## config.mk

```make
export PLATFORM = asap7
export DESIGN_NAME = branch_redirect_ctrl
export DESIGN_NICKNAME = d
export VERILOG_FILES = /design/src/rtl/branch_redirect_ctrl_pkg.sv /design/src/rtl/branch_redirect_ctrl_sat_counter.sv /design/src/rtl/branch_redirect_ctrl.sv
export SDC_FILE = /design/constraint.sdc
export NUM_CORES = 1
export LEC_CHECK = 0
export CORE_MARGIN = 1.2
export CORE_UTILIZATION = 34
export CORNER = WC
export CTS_CLUSTER_SIZE = 16
export DETAILED_ROUTE_END_ITERATION = 16
export DONT_BUFFER_PORTS = 1
export PLACE_DENSITY_LB_ADDON = 0.3
export SYNTH_ARGS = -nofsm -noshare
export SYNTH_HDL_FRONTEND = slang
export SYNTH_SLANG_ARGS = --single-unit
```

## constraint.sdc

```tcl
# times in ps, capacitances in fF
create_clock -name clk -period 690 [get_ports clk]
set_input_delay 34.5 -clock clk [delete_from_list [all_inputs] [get_ports clk]]
set_output_delay 34.5 -clock clk [all_outputs]
set_load 0.5 [all_outputs]
```

## src/rtl/branch_redirect_ctrl_pkg.sv

```systemverilog
// Shared definitions for the branch redirect controller: FSM encoding and the
// Comb_OpFunct branch codes that Condition_Handler decodes.
package branch_redirect_ctrl_pkg;

    localparam logic [1:0] S_IDLE     = 2'd0;
    localparam logic [1:0] S_HOLD     = 2'd1;
    localparam logic [1:0] S_REDIRECT = 2'd2;
    localparam logic [1:0] S_FLUSH    = 2'd3;

    typedef enum logic [1:0] {
        StIdle     = S_IDLE,
        StHold     = S_HOLD,
        StRedirect = S_REDIRECT,
        StFlush    = S_FLUSH
    } state_e;

    // Comb_OpFunct = {opcode, funct3}
    localparam logic [6:0] OPC_BRANCH = 7'b1100011;
    localparam logic [9:0] COMB_BEQ   = {OPC_BRANCH, 3'b000};
    localparam logic [9:0] COMB_BNE   = {OPC_BRANCH, 3'b001};
    localparam logic [9:0] COMB_BLT   = {OPC_BRANCH, 3'b100};
    localparam logic [9:0] COMB_BGE   = {OPC_BRANCH, 3'b101};
    localparam logic [9:0] COMB_BLTU  = {OPC_BRANCH, 3'b110};
    localparam logic [9:0] COMB_BGEU  = {OPC_BRANCH, 3'b111};

    function automatic logic is_branch_op(input logic [9:0] comb_op_funct);
        return (comb_op_funct[9:3] == OPC_BRANCH) && (comb_op_funct[2:1] != 2'b01);
    endfunction

    function automatic logic multi_hot3(input logic a, input logic b, input logic c);
        return (a & b) | (a & c) | (b & c);
    endfunction

endpackage

```

## src/rtl/branch_redirect_ctrl_sat_counter.sv

```systemverilog
// Saturating up-counter with synchronous clear; sticks at all-ones.
module sat_counter #(
    parameter int unsigned CNT_W = 16
) (
    input  logic             clk,
    input  logic             reset,
    input  logic             inc,
    input  logic             clr,
    output logic [CNT_W-1:0] count
);

    logic [CNT_W-1:0] count_q, count_d;

    always_comb begin
        count_d = count_q;
        if (clr) begin
            count_d = '0;
        end else if (inc && (count_q != '1)) begin
            count_d = count_q + CNT_W'(1);
        end
    end

    always_ff @(posedge clk) begin
        if (reset) begin
            count_q <= '0;
        end else begin
            count_q <= count_d;
        end
    end

    assign count = count_q;

endmodule

```

## src/rtl/branch_redirect_ctrl.sv

```systemverilog
// Control-flow redirect sequencer: turns EX-stage branch/jump resolutions into a
// registered PC load plus a multi-cycle IF/ID and ID/EX flush, tolerating stalls.
module branch_redirect_ctrl
    import branch_redirect_ctrl_pkg::*;
#(
    parameter int unsigned ADDR_W       = 32,
    parameter int unsigned FLUSH_CYCLES = 2,
    parameter int unsigned CNT_W        = 16
) (
    input  logic              clk,
    input  logic              reset,
    input  logic              ex_valid,
    input  logic              ex_is_branch,
    input  logic              ex_is_jal,
    input  logic              ex_is_jalr,
    input  logic              cond_taken,
    input  logic [ADDR_W-1:0] ex_target,
    input  logic              stall_in,
    output logic              pc_load,
    output logic [ADDR_W-1:0] redirect_pc,
    output logic              flush_if_id,
    output logic              flush_id_ex,
    output logic              busy,
    output logic              illegal_combo,
    output logic [CNT_W-1:0]  taken_cnt,
    output logic [CNT_W-1:0]  ntaken_cnt
);

    localparam int unsigned FCW = (FLUSH_CYCLES > 2) ? $clog2(FLUSH_CYCLES) : 1;

    state_e            state_q, state_d;
    logic [ADDR_W-1:0] target_q, target_d;
    logic [ADDR_W-1:0] redirect_pc_q, redirect_pc_d;
    logic [FCW-1:0]    fcnt_q, fcnt_d;
    logic              pc_load_q, pc_load_d;
    logic              flush_q, flush_d;
    logic              busy_q, busy_d;
    logic              illegal_q, illegal_d;
    logic              resolve, taken_inc, ntaken_inc;

    always_comb begin
        resolve    = ex_valid & (ex_is_jal | ex_is_jalr | (ex_is_branch & cond_taken));
        state_d    = state_q;
        target_d   = target_q;
        fcnt_d     = fcnt_q;
        illegal_d  = illegal_q;
        ntaken_inc = 1'b0;

        unique case (state_q)
            StIdle: begin
                illegal_d = illegal_q |
                            (ex_valid & multi_hot3(ex_is_branch, ex_is_jal, ex_is_jalr));
                if (resolve) begin
                    target_d = ex_target;
                    state_d  = stall_in ? StHold : StRedirect;
                end else if (ex_valid && ex_is_branch && !stall_in) begin
                    ntaken_inc = 1'b1;
                end
            end
            StHold: begin
                if (!stall_in) state_d = StRedirect;
            end
            StRedirect: begin
                if (FLUSH_CYCLES > 1) begin
                    state_d = StFlush;
                    fcnt_d  = FCW'(FLUSH_CYCLES - 2);
                end else begin
                    state_d = StIdle;
                end
            end
            StFlush: begin
                if (fcnt_q == '0) state_d = StIdle;
                else              fcnt_d  = fcnt_q - FCW'(1);
            end
            default: state_d = StIdle;
        endcase

        // Outputs are registered from the next state so pc_load lands one cycle
        // after the resolving EX cycle.
        taken_inc     = (state_d == StRedirect);
        pc_load_d     = taken_inc;
        redirect_pc_d = taken_inc ? target_d : redirect_pc_q;
        flush_d       = (state_d == StRedirect) || (state_d == StFlush);
        busy_d        = (state_d != StIdle);
    end

    always_ff @(posedge clk) begin
        if (reset) begin
            state_q       <= StIdle;
            target_q      <= '0;
            redirect_pc_q <= '0;
            fcnt_q        <= '0;
            pc_load_q     <= 1'b0;
            flush_q       <= 1'b0;
            busy_q        <= 1'b0;
            illegal_q     <= 1'b0;
        end else begin
            state_q       <= state_d;
            target_q      <= target_d;
            redirect_pc_q <= redirect_pc_d;
            fcnt_q        <= fcnt_d;
            pc_load_q     <= pc_load_d;
            flush_q       <= flush_d;
            busy_q        <= busy_d;
            illegal_q     <= illegal_d;
        end
    end

    sat_counter #(.CNT_W(CNT_W)) u_taken_cnt (
        .clk   (clk),
        .reset (reset),
        .inc   (taken_inc),
        .clr   (1'b0),
        .count (taken_cnt)
    );

    sat_counter #(.CNT_W(CNT_W)) u_ntaken_cnt (
        .clk   (clk),
        .reset (reset),
        .inc   (ntaken_inc),
        .clr   (1'b0),
        .count (ntaken_cnt)
    );

    assign pc_load       = pc_load_q;
    assign redirect_pc   = redirect_pc_q;
    assign flush_if_id   = flush_q;
    assign flush_id_ex   = flush_q;
    assign busy          = busy_q;
    assign illegal_combo = illegal_q;

endmodule

```

==> impl_metrics.ini, run 1 <==
[run_status]
outcome = completed

[sta]
rsz0062_at_grt = no
tns_ps = 0
fmax_mhz = 2044
slew_viol_final = 0
fin_crit_ps = 489.2
hold_violations = 0
max_slew_margin_pct = 22.43
skew_ps = 7.684
finalSetupViolCount = 0
period_share_pct = 70.90
max_slew.worst_pin.slew_ps = 248.2

[grt]
grt_pass1_wl_um = 2043
grt-ovfl-total = 0
grt_pass1_vias = 4254
grt_max_degree = 74
track_usage_pct = 5.886

[worst_hold_path]
holdCritPathClass = in2reg

[cells_and_area]
area_delta_synth_final_pct = 12.95
layout_commonest_cell = DFFHQNx1
nNetsFinal = 605
multi_input_area_um2 = 30.15
layout_common_cells = 101 x DFFHQNx1, 78 x BUFx2, 77 x INVx1, 44 x NOR2x1
fin_area_um2 = 74.26
drive_gt1_share_pct = 30.18
n_fill_cell = 901
register_area_um2 = 29.45
n_antenna_cell = 0

[cts]
ctsHoldBuffers = 74
htreeDepth = 3
clock_sinks = 101
cts_setup_buffers = 0
cts_tree = done
cts_buffers = 9
clk_root_buffer_cell = BUFx4
ctsLongestPathBuffers = 2
clock_latency_ps = 98
clk_pin_slew_ps = 45

[routing]
drt-wirelength-per-cell_um = 1.890
highest_layer = M5
viasPerCell = 6.382
m4WireLength_um = 142
wl_m3_um = 560
drtPass1Iterations = 4
wl_m2_um = 513
num_vias = 4276
drt_iter0_markers = 81
drt_wl_total_um = 1266
drc_errors = 0
drtAntennaViolNets = 0

[pwr]
p_per_area_mw_per_mm2 = 3853
p_comb_share_pct = 15.1
seq_power_share_pct = 52.7
ir_drop_mv = 1.312
power_switching_uw = 74.19
p_int_uw = 211.1
leakage_nw = 846.9
sw_frac_of_total_pct = 25.93
clkPwrFrac_pct = 32.3

[synthesis]
synth_top_area_cell = DFFHQNx1
synthTopCellsByArea = DFFHQNx1 45%, AOI21x1 6.2%, OA21x2 6.1%
synth_area_um2 = 65.74
async_reset_ff_share_pct = 0
ys_warn_count = 1
yosys.area.top_type_share_pct = 44.80
synth_nets = 549
synthFlopType = DFFHQNx1
ys_types = 28
postSynthAreaPerCell_um2 = 0.1292
seq_area_frac_synth_pct = 44.80
synth_cells = 509
ys_ff_latch = 101

[placed_design]
gp_congestion = 0.5261
placed_area_um2 = 66.22
io_buffers = 0
dp_hpwl_um = 859.7

[worst_setup_path]
crit_type = reg2reg
cp.required_ps = 770
end_kind = flip-flop
worstPathMaxFanout = 64
critPathArrivalTime_ps = 569
cp_cell_sequence = AND2x2 > AND3x1 > BUFx5 > NAND2x1 > BUFx2 > OA21x2 > NOR2x1 > BUFx2
r2r_setup_slack_ps = 201
worst_path_most_repeated_cell = BUFx2
crit_family = buffers and inverters
critPathMaxStageDelay_ps = 113
worstSetupStartpointType = flip-flop
path_buf_inv = 3
cpMaxStageDelayCell = DFFHQNx1

[flow_run]
cap_violations = 0

[die]
start_util_pct = 35.23
rows = 50
die_x_um = 16.31
chipHeight_um = 16.31
core_um2 = 186.6
die-area_um2 = 265.9
ios = 109
==> kinds of logic after synthesis <==
| kind of cell | count (synthesis) | share of synthesized area [%] |
|---|---|---|
| compound gates | 140 | 23.46 |
| xor+xnor | 4 | 0.9758 |
| fa+ha+maj | 1 | 0.1996 |
| buf+inv | 111 | 9.337 |
| flops | 101 | 44.80 |
| simple gates | 152 | 21.22 |
==> power groups by stage <==
stage | clock, mW | sequential, mW | combinational [mW]
2_1_floorplan | 0 | 0.156 | 0.0347
3_3_place_gp | 0 | 0.157 | 0.0340
3_5_place_dp | 0 | 0.157 | 0.0343
4_1_cts | 0.0943 | 0.151 | 0.0435
5_1_grt | 0.0975 | 0.151 | 0.0461
6_report | 0.0923 | 0.151 | 0.0431
==> synth_stat cells, types with 8 or more instances <==
| cell | count |
|---|---|
| DFFHQNx1 | 101 |
| OR3x1 | 10 |
| NAND2x1 | 43 |
| NOR2x1 | 44 |
| AND3x1 | 17 |
| OR2x2 | 8 |
| AO21x1 | 43 |
| BUFx2 | 30 |
| OA21x2 | 39 |
| AND2x2 | 8 |
| OA211x2 | 9 |
| INVx1 | 77 |
| AOI21x1 | 35 |
==> path summary, 6_finish.rpt <==
kind                                            start                                   to  cells past startpoint
hold reg to reg   u_ntaken_cnt.count[15]$_SDFFE_PP0P_  u_ntaken_cnt.count[15]$_SDFFE_PP0P_                      1
hold / removal                                  reset   u_ntaken_cnt.count[2]$_SDFFE_PP0P_                      3
setup / recovery                state_q[0]$_SDFF_PP0_               target_q[4]$_SDFF_PP0_                      8
setup reg to reg                state_q[0]$_SDFF_PP0_               target_q[4]$_SDFF_PP0_                      8
==> per-stage QoR <==
step                      util (%)  hold WS, ps  power (mW)  setup slack, ps  std cells
final                        39.79        8.257      0.2861            200.8        670
after detailed placement     35.48        36.90      0.1908            208.3        579
after global routing         39.79        7.518      0.2948            172.9        670
after floorplan                  -        51.64      0.1907            230.7        509
after global placement       35.48        38.73      0.1906            211.0        579
after CTS                    39.75       0.7209      0.2885            197.6        669
==> cell type report <==
cell class | instances | area share (%)
clock inverters | 4 | 0.8050
inverters | 77 | 4.536
multi-input cells | 297 | 40.60
flip-flops and latches | 101 | 39.66
clock buffers | 12 | 2.513
repair buffers | 79 | 7.952
well taps | 100 | 3.927
==> metal layers <==
layer / track usage [%] / up-vias
M7: 0 / -
M6: 0 / 0
M5: 2.134 / 0
M4: 2.880 / 54
M3: 10.80 / 228
M2: 13.14 / 2231
M1: - / 1763
==> flip-flops by register name, summed over array words and instances, names as in the netlist <==
name	count
pc_load	1
state_q	2
u_ntaken_cnt.count	16
illegal_combo	1
busy	1
redirect_pc	32
u_taken_cnt.count	16
target_q	32
==> tightest hold or removal path, cell delays in order <==
cell	delay [ps]
INVx1	56
OAI21x1	25
AOI21x1	14
(Power assumes the default switching activity.)
==> run 2, diff against run 1 <==
- ABC_AREA: default -> 1
- clock period: 690 -> 400 ps (I/O delays scaled with it)
==> run 2 against run 1 <==
Compared with the run above: clock power up 56%; cell count increased by 33%; die area is 16% higher; highest routed layer unchanged; largest power group unchanged.
==> impl_metrics.ini, run 2 <==
[sta]
slew_viol_final = 0
period_share_pct = 95.83
tns_ps = 0
rsz0062_at_grt = no
fmax_mhz = 2609
fin_crit_ps = 383.3
skew_ps = 9.134
max_slew_margin_pct = 46.90
max_slew.worst_pin.slew_ps = 169.9
finalSetupViolCount = 0
hold_violations = 0

[placed_design]
dp_hpwl_um = 1172
gp_congestion = 0.5172
io_buffers = 0
placed_area_um2 = 81.30

[worst_setup_path]
end_kind = flip-flop
cp.required_ps = 479
worstSetupStartpointType = flip-flop
worstPathMaxFanout = 7
critPathArrivalTime_ps = 462
crit_type = reg2reg

[cts]
ctsLongestPathBuffers = 2
clk_pin_slew_ps = 51
cts_tree = done
clk_root_buffer_cell = BUFx4
clock_sinks = 101
cts_buffers = 9
clock_latency_ps = 102
htreeDepth = 3

[cells_and_area]
n_fill_cell = 1117
area_delta_synth_final_pct = 18.17
fin_area_um2 = 92.15
nNetsFinal = 814
layout_commonest_cell = BUFx2
drive_gt1_share_pct = 33.76
layout_common_cells = 134 x BUFx2, 109 x INVx1, 101 x DFFHQNx1, 88 x NAND2x1, 67 x AOI21x1
n_antenna_cell = 0

[grt]
track_usage_pct = 6.566
grt-ovfl-total = 0
grt_max_degree = 57
grt_pass1_vias = 5387
grt_pass1_wl_um = 2590

[die]
die_x_um = 17.54
chipHeight_um = 17.54
ios = 109
die-area_um2 = 307.8
core_um2 = 223.7
rows = 55
start_util_pct = 34.85

[synthesis]
synth_most_common_cell = INVx1
synthTopCellsByArea = DFFHQNx1 38%, AOI21x1 10%, NAND2x1 9.9%
synth_area_um2 = 77.97
synth_common_cells = 110 x INVx1, 101 x DFFHQNx1, 88 x NAND2x1
synthFlopType = DFFHQNx1
synth_cells = 647
ys_ff_latch = 101
async_reset_ff_share_pct = 0
seq_area_frac_synth_pct = 37.77
ys_warn_count = 1
ys_types = 24
synth_top_area_cell = DFFHQNx1
yosys.area.top_type_share_pct = 37.77
synth_nets = 687
postSynthAreaPerCell_um2 = 0.1205

[pwr]
ir_drop_mv = 1.566
leakage_nw = 1126
p_per_area_mw_per_mm2 = 5445

[run_status]
outcome = completed

[flow_run]
cap_violations = 0

[routing]
highest_layer = M5
wl_m3_um = 809
viasPerCell = 6.073
drtPass1Iterations = 4
wl_m2_um = 582
m4WireLength_um = 149
num_vias = 5399
drt-wirelength-per-cell_um = 1.829
drt_wl_total_um = 1626
drtAntennaViolNets = 0
drt_iter0_markers = 32
drc_errors = 0

[worst_hold_path]
holdCritPathClass = in2reg
-- run 2: cell type report --
cell class                      instances  area, um2  share of cell area [%]
Inverter                              117      5.307                   5.759
Tap cell                              110      3.208                   3.481
Clock buffer                           11      1.429                   1.551
Clock inverter                          5     0.6853                  0.7437
Sequential cell                       101      29.45                   31.96
Multi-Input combinational cell        400      40.94                   44.43
Timing Repair Buffer                  145      11.12                   12.07
-- run 2: what timing repair did --
| item | 4_1_cts | 5_1_grt |
|---|---|---|
| endpoints found under the hold margin | 96 | 2 |
| setup buffers | 0 | 9 |
| endpoints found under the setup margin | 0 | 37 |
| hold buffers | 106 | 1 |
-- run 2: path summary, 6_finish.rpt --
kind	start	endpoint	slack [ps]	depth (start not counted)
worst max register to register	u_taken_cnt.count[12]$_SDFFE_PP0P_	u_taken_cnt.count[1]$_SDFFE_PP0P_	17	8
worst min register to register	u_ntaken_cnt.count[15]$_SDFFE_PP0P_	u_ntaken_cnt.count[15]$_SDFFE_PP0P_	78	1
worst max-delay path	u_taken_cnt.count[12]$_SDFFE_PP0P_	u_taken_cnt.count[1]$_SDFFE_PP0P_	17	8
worst min-delay path	reset	redirect_pc[27]$_SDFFE_PP0P_	6	3
-- run 2: kinds of logic (layout without fill, tap and decap cells) --
logic type,count (synthesis),after routing,share of synthesized area (%)
AND/OR/NAND/NOR,234,234,27.82
AO/OA/AOI/OAI,155,155,22.34
buffers and inverters,146,278,9.798
flip-flops,101,101,37.77
XOR/XNOR,11,11,2.263
-- run 2: power breakdown --
group / switching (mW) / total, mW / leakage [nW] / internal (mW)
clock network: 0.0844 / 0.144 / 33.6 / 0.0595
logic: 0.0560 / 0.102 / 830 / 0.0449
registers: 0.00380 / 0.256 / 262 / 0.252
-- run 2: metal layers --
layer	GRT usage, %	vias up
M1	-	2259
M7	0	-
M5	2.651	0
M3	13.80	238
M2	12.82	2812
M6	0	0
M4	2.712	90
-- run 2: worst max-delay path, stage by stage, from the launching register on --
cell and delay (ps):
DFFHQNx1 92, NOR2x1 36, NAND3x1 43, NOR2x1 38
NAND2x2 38, NAND2x2 35, INVx3 35, NAND2x1 22
AOI21x1 20
-- run 2: stage by stage --
step / utilization [%] / cells / setup slack [ps] / hold WS [ps] / total power [mW]
floorplan: - / 647 / 2.335 / 48.10 / 0.3403
global placement: 36.34 / 757 / 23.93 / 18.44 / 0.3459
detailed placement: 36.34 / 757 / 12.05 / 18.95 / 0.3465
CTS: 40.78 / 879 / 2.295 / 0.6016 / 0.5041
global route: 41.19 / 889 / 0.6654 / 2.623 / 0.5192
finish: 41.19 / 889 / 16.67 / 5.610 / 0.5018
==> run 3, diff against run 2 <==
- ABC_AREA: 1 -> default
- clock period: 400 -> 309 ps (I/O delays scaled with it)
==> run 3 against run 2 <==
Compared with the run above: the run now ends with setup timing unresolved; clock power is 17% higher; first-iteration DRC count is 59% higher; cell count down 8.7%; critical endpoint is now u_taken_cnt.count[9]$_SDFFE_PP0P_; maximum frequency is 5.1% lower; clock skew decreased by 2.1 ps; routed wire length is 6.2% lower; worst hold slack worse by 2.3 ps; largest cell class unchanged; via count is 6.7% lower; sequential cell count is the same; die area is 14% lower.
==> impl_metrics.ini, run 3 (synthesis results as in run 1) <==
[pwr]
clkPwrFrac_pct = 25.8
p_comb_share_pct = 23.0
p_int_uw = 479.5
power_switching_uw = 174.3
sw_frac_of_total_pct = 26.61
ir_drop_mv = 2.562
leakage_nw = 1208
p_per_area_mw_per_mm2 = 7193
seq_power_share_pct = 51.2

[die]
rows = 50
start_util_pct = 35.23
chipHeight_um = 16.31
die-area_um2 = 265.9
core_um2 = 186.6
die_x_um = 16.31
ios = 109

[worst_setup_path]
worstReg2RegStart = u_taken_cnt.count[0]$_SDFFE_PP0P_
critPathArrivalTime_ps = 479
rr_worst_depth = 6
worstPathMaxFanout = 4
r2r_end = u_taken_cnt.count[9]$_SDFFE_PP0P_
worstSetupStartpointType = flip-flop
cp.required_ps = 384
r2r_setup_slack_ps = -95
crit_type = reg2reg
end_kind = flip-flop

[grt]
grt_pass1_vias = 4957
grt_pass1_wl_um = 2468
grt-ovfl-total = 0
grt_max_degree = 74
track_usage_pct = 7.142

[cells_and_area]
n_antenna_cell = 0
layout_common_cells = 175 x BUFx2, 101 x DFFHQNx1, 74 x INVx1, 43 x AO21x1, 43 x NOR2x1
area_delta_synth_final_pct = 38.52
nNetsFinal = 748
fin_area_um2 = 91.07
layout_commonest_cell = BUFx2
drive_gt1_share_pct = 50.00
final_cells = 812

[worst_hold_path]
hold_path.startpoint = ex_is_jalr
holdCritPathClass = in2reg
whs_path_depth = 4
min_to = pc_load$_SDFF_PP0_

[placed_design]
io_buffers = 0
dp_cells = 659
gp_congestion = 0.5425
placed_area_um2 = 74.74
dp_hpwl_um = 966.4

[cts]
cts_tree = done
clk_pin_slew_ps = 42
htreeDepth = 3
clock_sinks = 101
ctsLongestPathBuffers = 2
clock_latency_ps = 96
cts_buffers = 9
clk_root_buffer_cell = BUFx4

[sta]
period_share_pct = 130.7
skew_ps = 7.080
slew_viol_final = 0
finalWorstSetupSlack_ps = -94.74
max_slew_margin_pct = 48.29
rsz0062_at_grt = yes
hold_violations = 0
fmax_mhz = 2477
fin_crit_ps = 403.7
finalSetupViolCount = 97
max_slew.worst_pin.slew_ps = 165.5
fin_hold_ws_ps = 3.264

[routing]
drc_errors = 0
viasPerCell = 6.203
num_vias = 5037
drt_iter0_markers = 51
drt-wirelength-per-cell_um = 1.879
drt_wl_total_um = 1526
drtAntennaViolNets = 0
drtPass1Iterations = 4

[run_status]
outcome = finished, violations left
violations = setup timing

[flow_run]
cap_violations = 0
run 3: power by group through the flow:
stage / clock network (mW) / registers (mW) / logic (mW)
6_report: 0.169 / 0.335 / 0.151
2_1_floorplan: 0 / 0.348 / 0.0906
5_1_grt: 0.181 / 0.336 / 0.159
3_5_place_dp: 0 / 0.348 / 0.0947
3_3_place_gp: 0 / 0.348 / 0.0938
4_1_cts: 0.172 / 0.335 / 0.149
run 3: how the worst max path moves through the flow:
stage	start	end	cells past startpoint
after floorplan	u_taken_cnt.count[0]$_SDFFE_PP0P_	u_taken_cnt.count[6]$_SDFFE_PP0P_	7
after global placement	u_taken_cnt.count[4]$_SDFFE_PP0P_	u_taken_cnt.count[6]$_SDFFE_PP0P_	5
after detailed placement	u_taken_cnt.count[4]$_SDFFE_PP0P_	u_taken_cnt.count[6]$_SDFFE_PP0P_	5
after CTS	u_taken_cnt.count[1]$_SDFFE_PP0P_	u_taken_cnt.count[0]$_SDFFE_PP0P_	5
after global routing	u_taken_cnt.count[3]$_SDFFE_PP0P_	u_taken_cnt.count[0]$_SDFFE_PP0P_	5
final	u_taken_cnt.count[0]$_SDFFE_PP0P_	u_taken_cnt.count[9]$_SDFFE_PP0P_	6
run 3: cell type report:
class,instances,area (um2)
tap,100,2.916
fill,838,95.56
sequential,101,29.45
clock buffer,13,1.516
timing repair buffer,220,20.46
multi-input combinational,299,33.14
clock inverter,2,0.1750
inverter,77,3.412
run 3: critical path: stages, from the launching register on:
cell      delay, ps
DFFHQNx1         87
OR5x1            80
OR3x2            62
BUFx4f           40
NOR2x2           25
AND5x1           64
AO21x1           26
run 3: stage by stage:
stage	setup WS (ps)	power [mW]	util, %	TNS [ps]
floorplan	-144.9	0.4386	-	-5711
global placement	-106.7	0.4420	40.05	-6765
detailed placement	-109.1	0.4430	40.05	-6941
CTS	-88.84	0.6564	48.11	-6773
global route	-103.4	0.6763	48.80	-8412
finish	-94.74	0.6550	48.80	-7113
run 3: per-layer routing:
metal / GRT usage [%] / up-vias / routed length [um] / part of all wire, %
M6: 0 / 0 / 0 / 0
M1: - / 2050 / - / -
M4: 3.190 / 58 / 165 / 11
M3: 13.98 / 258 / 723 / 47
M7: 0 / - / 0 / 0
M5: 2.211 / 0 / 55 / 3.6
M2: 15.51 / 2671 / 581 / 38
run 3: repair_timing:
| action | 4_1_cts | 5_1_grt |
|---|---|---|
| pin swaps | 38 | 20 |
| setup buffers | 12 | 5 |
| setup endpoints to repair | 98 | 99 |
| endpoints found under the hold margin | 84 | 7 |
| hold buffers | 108 | 6 |
| gates cloned | 9 | 0 |
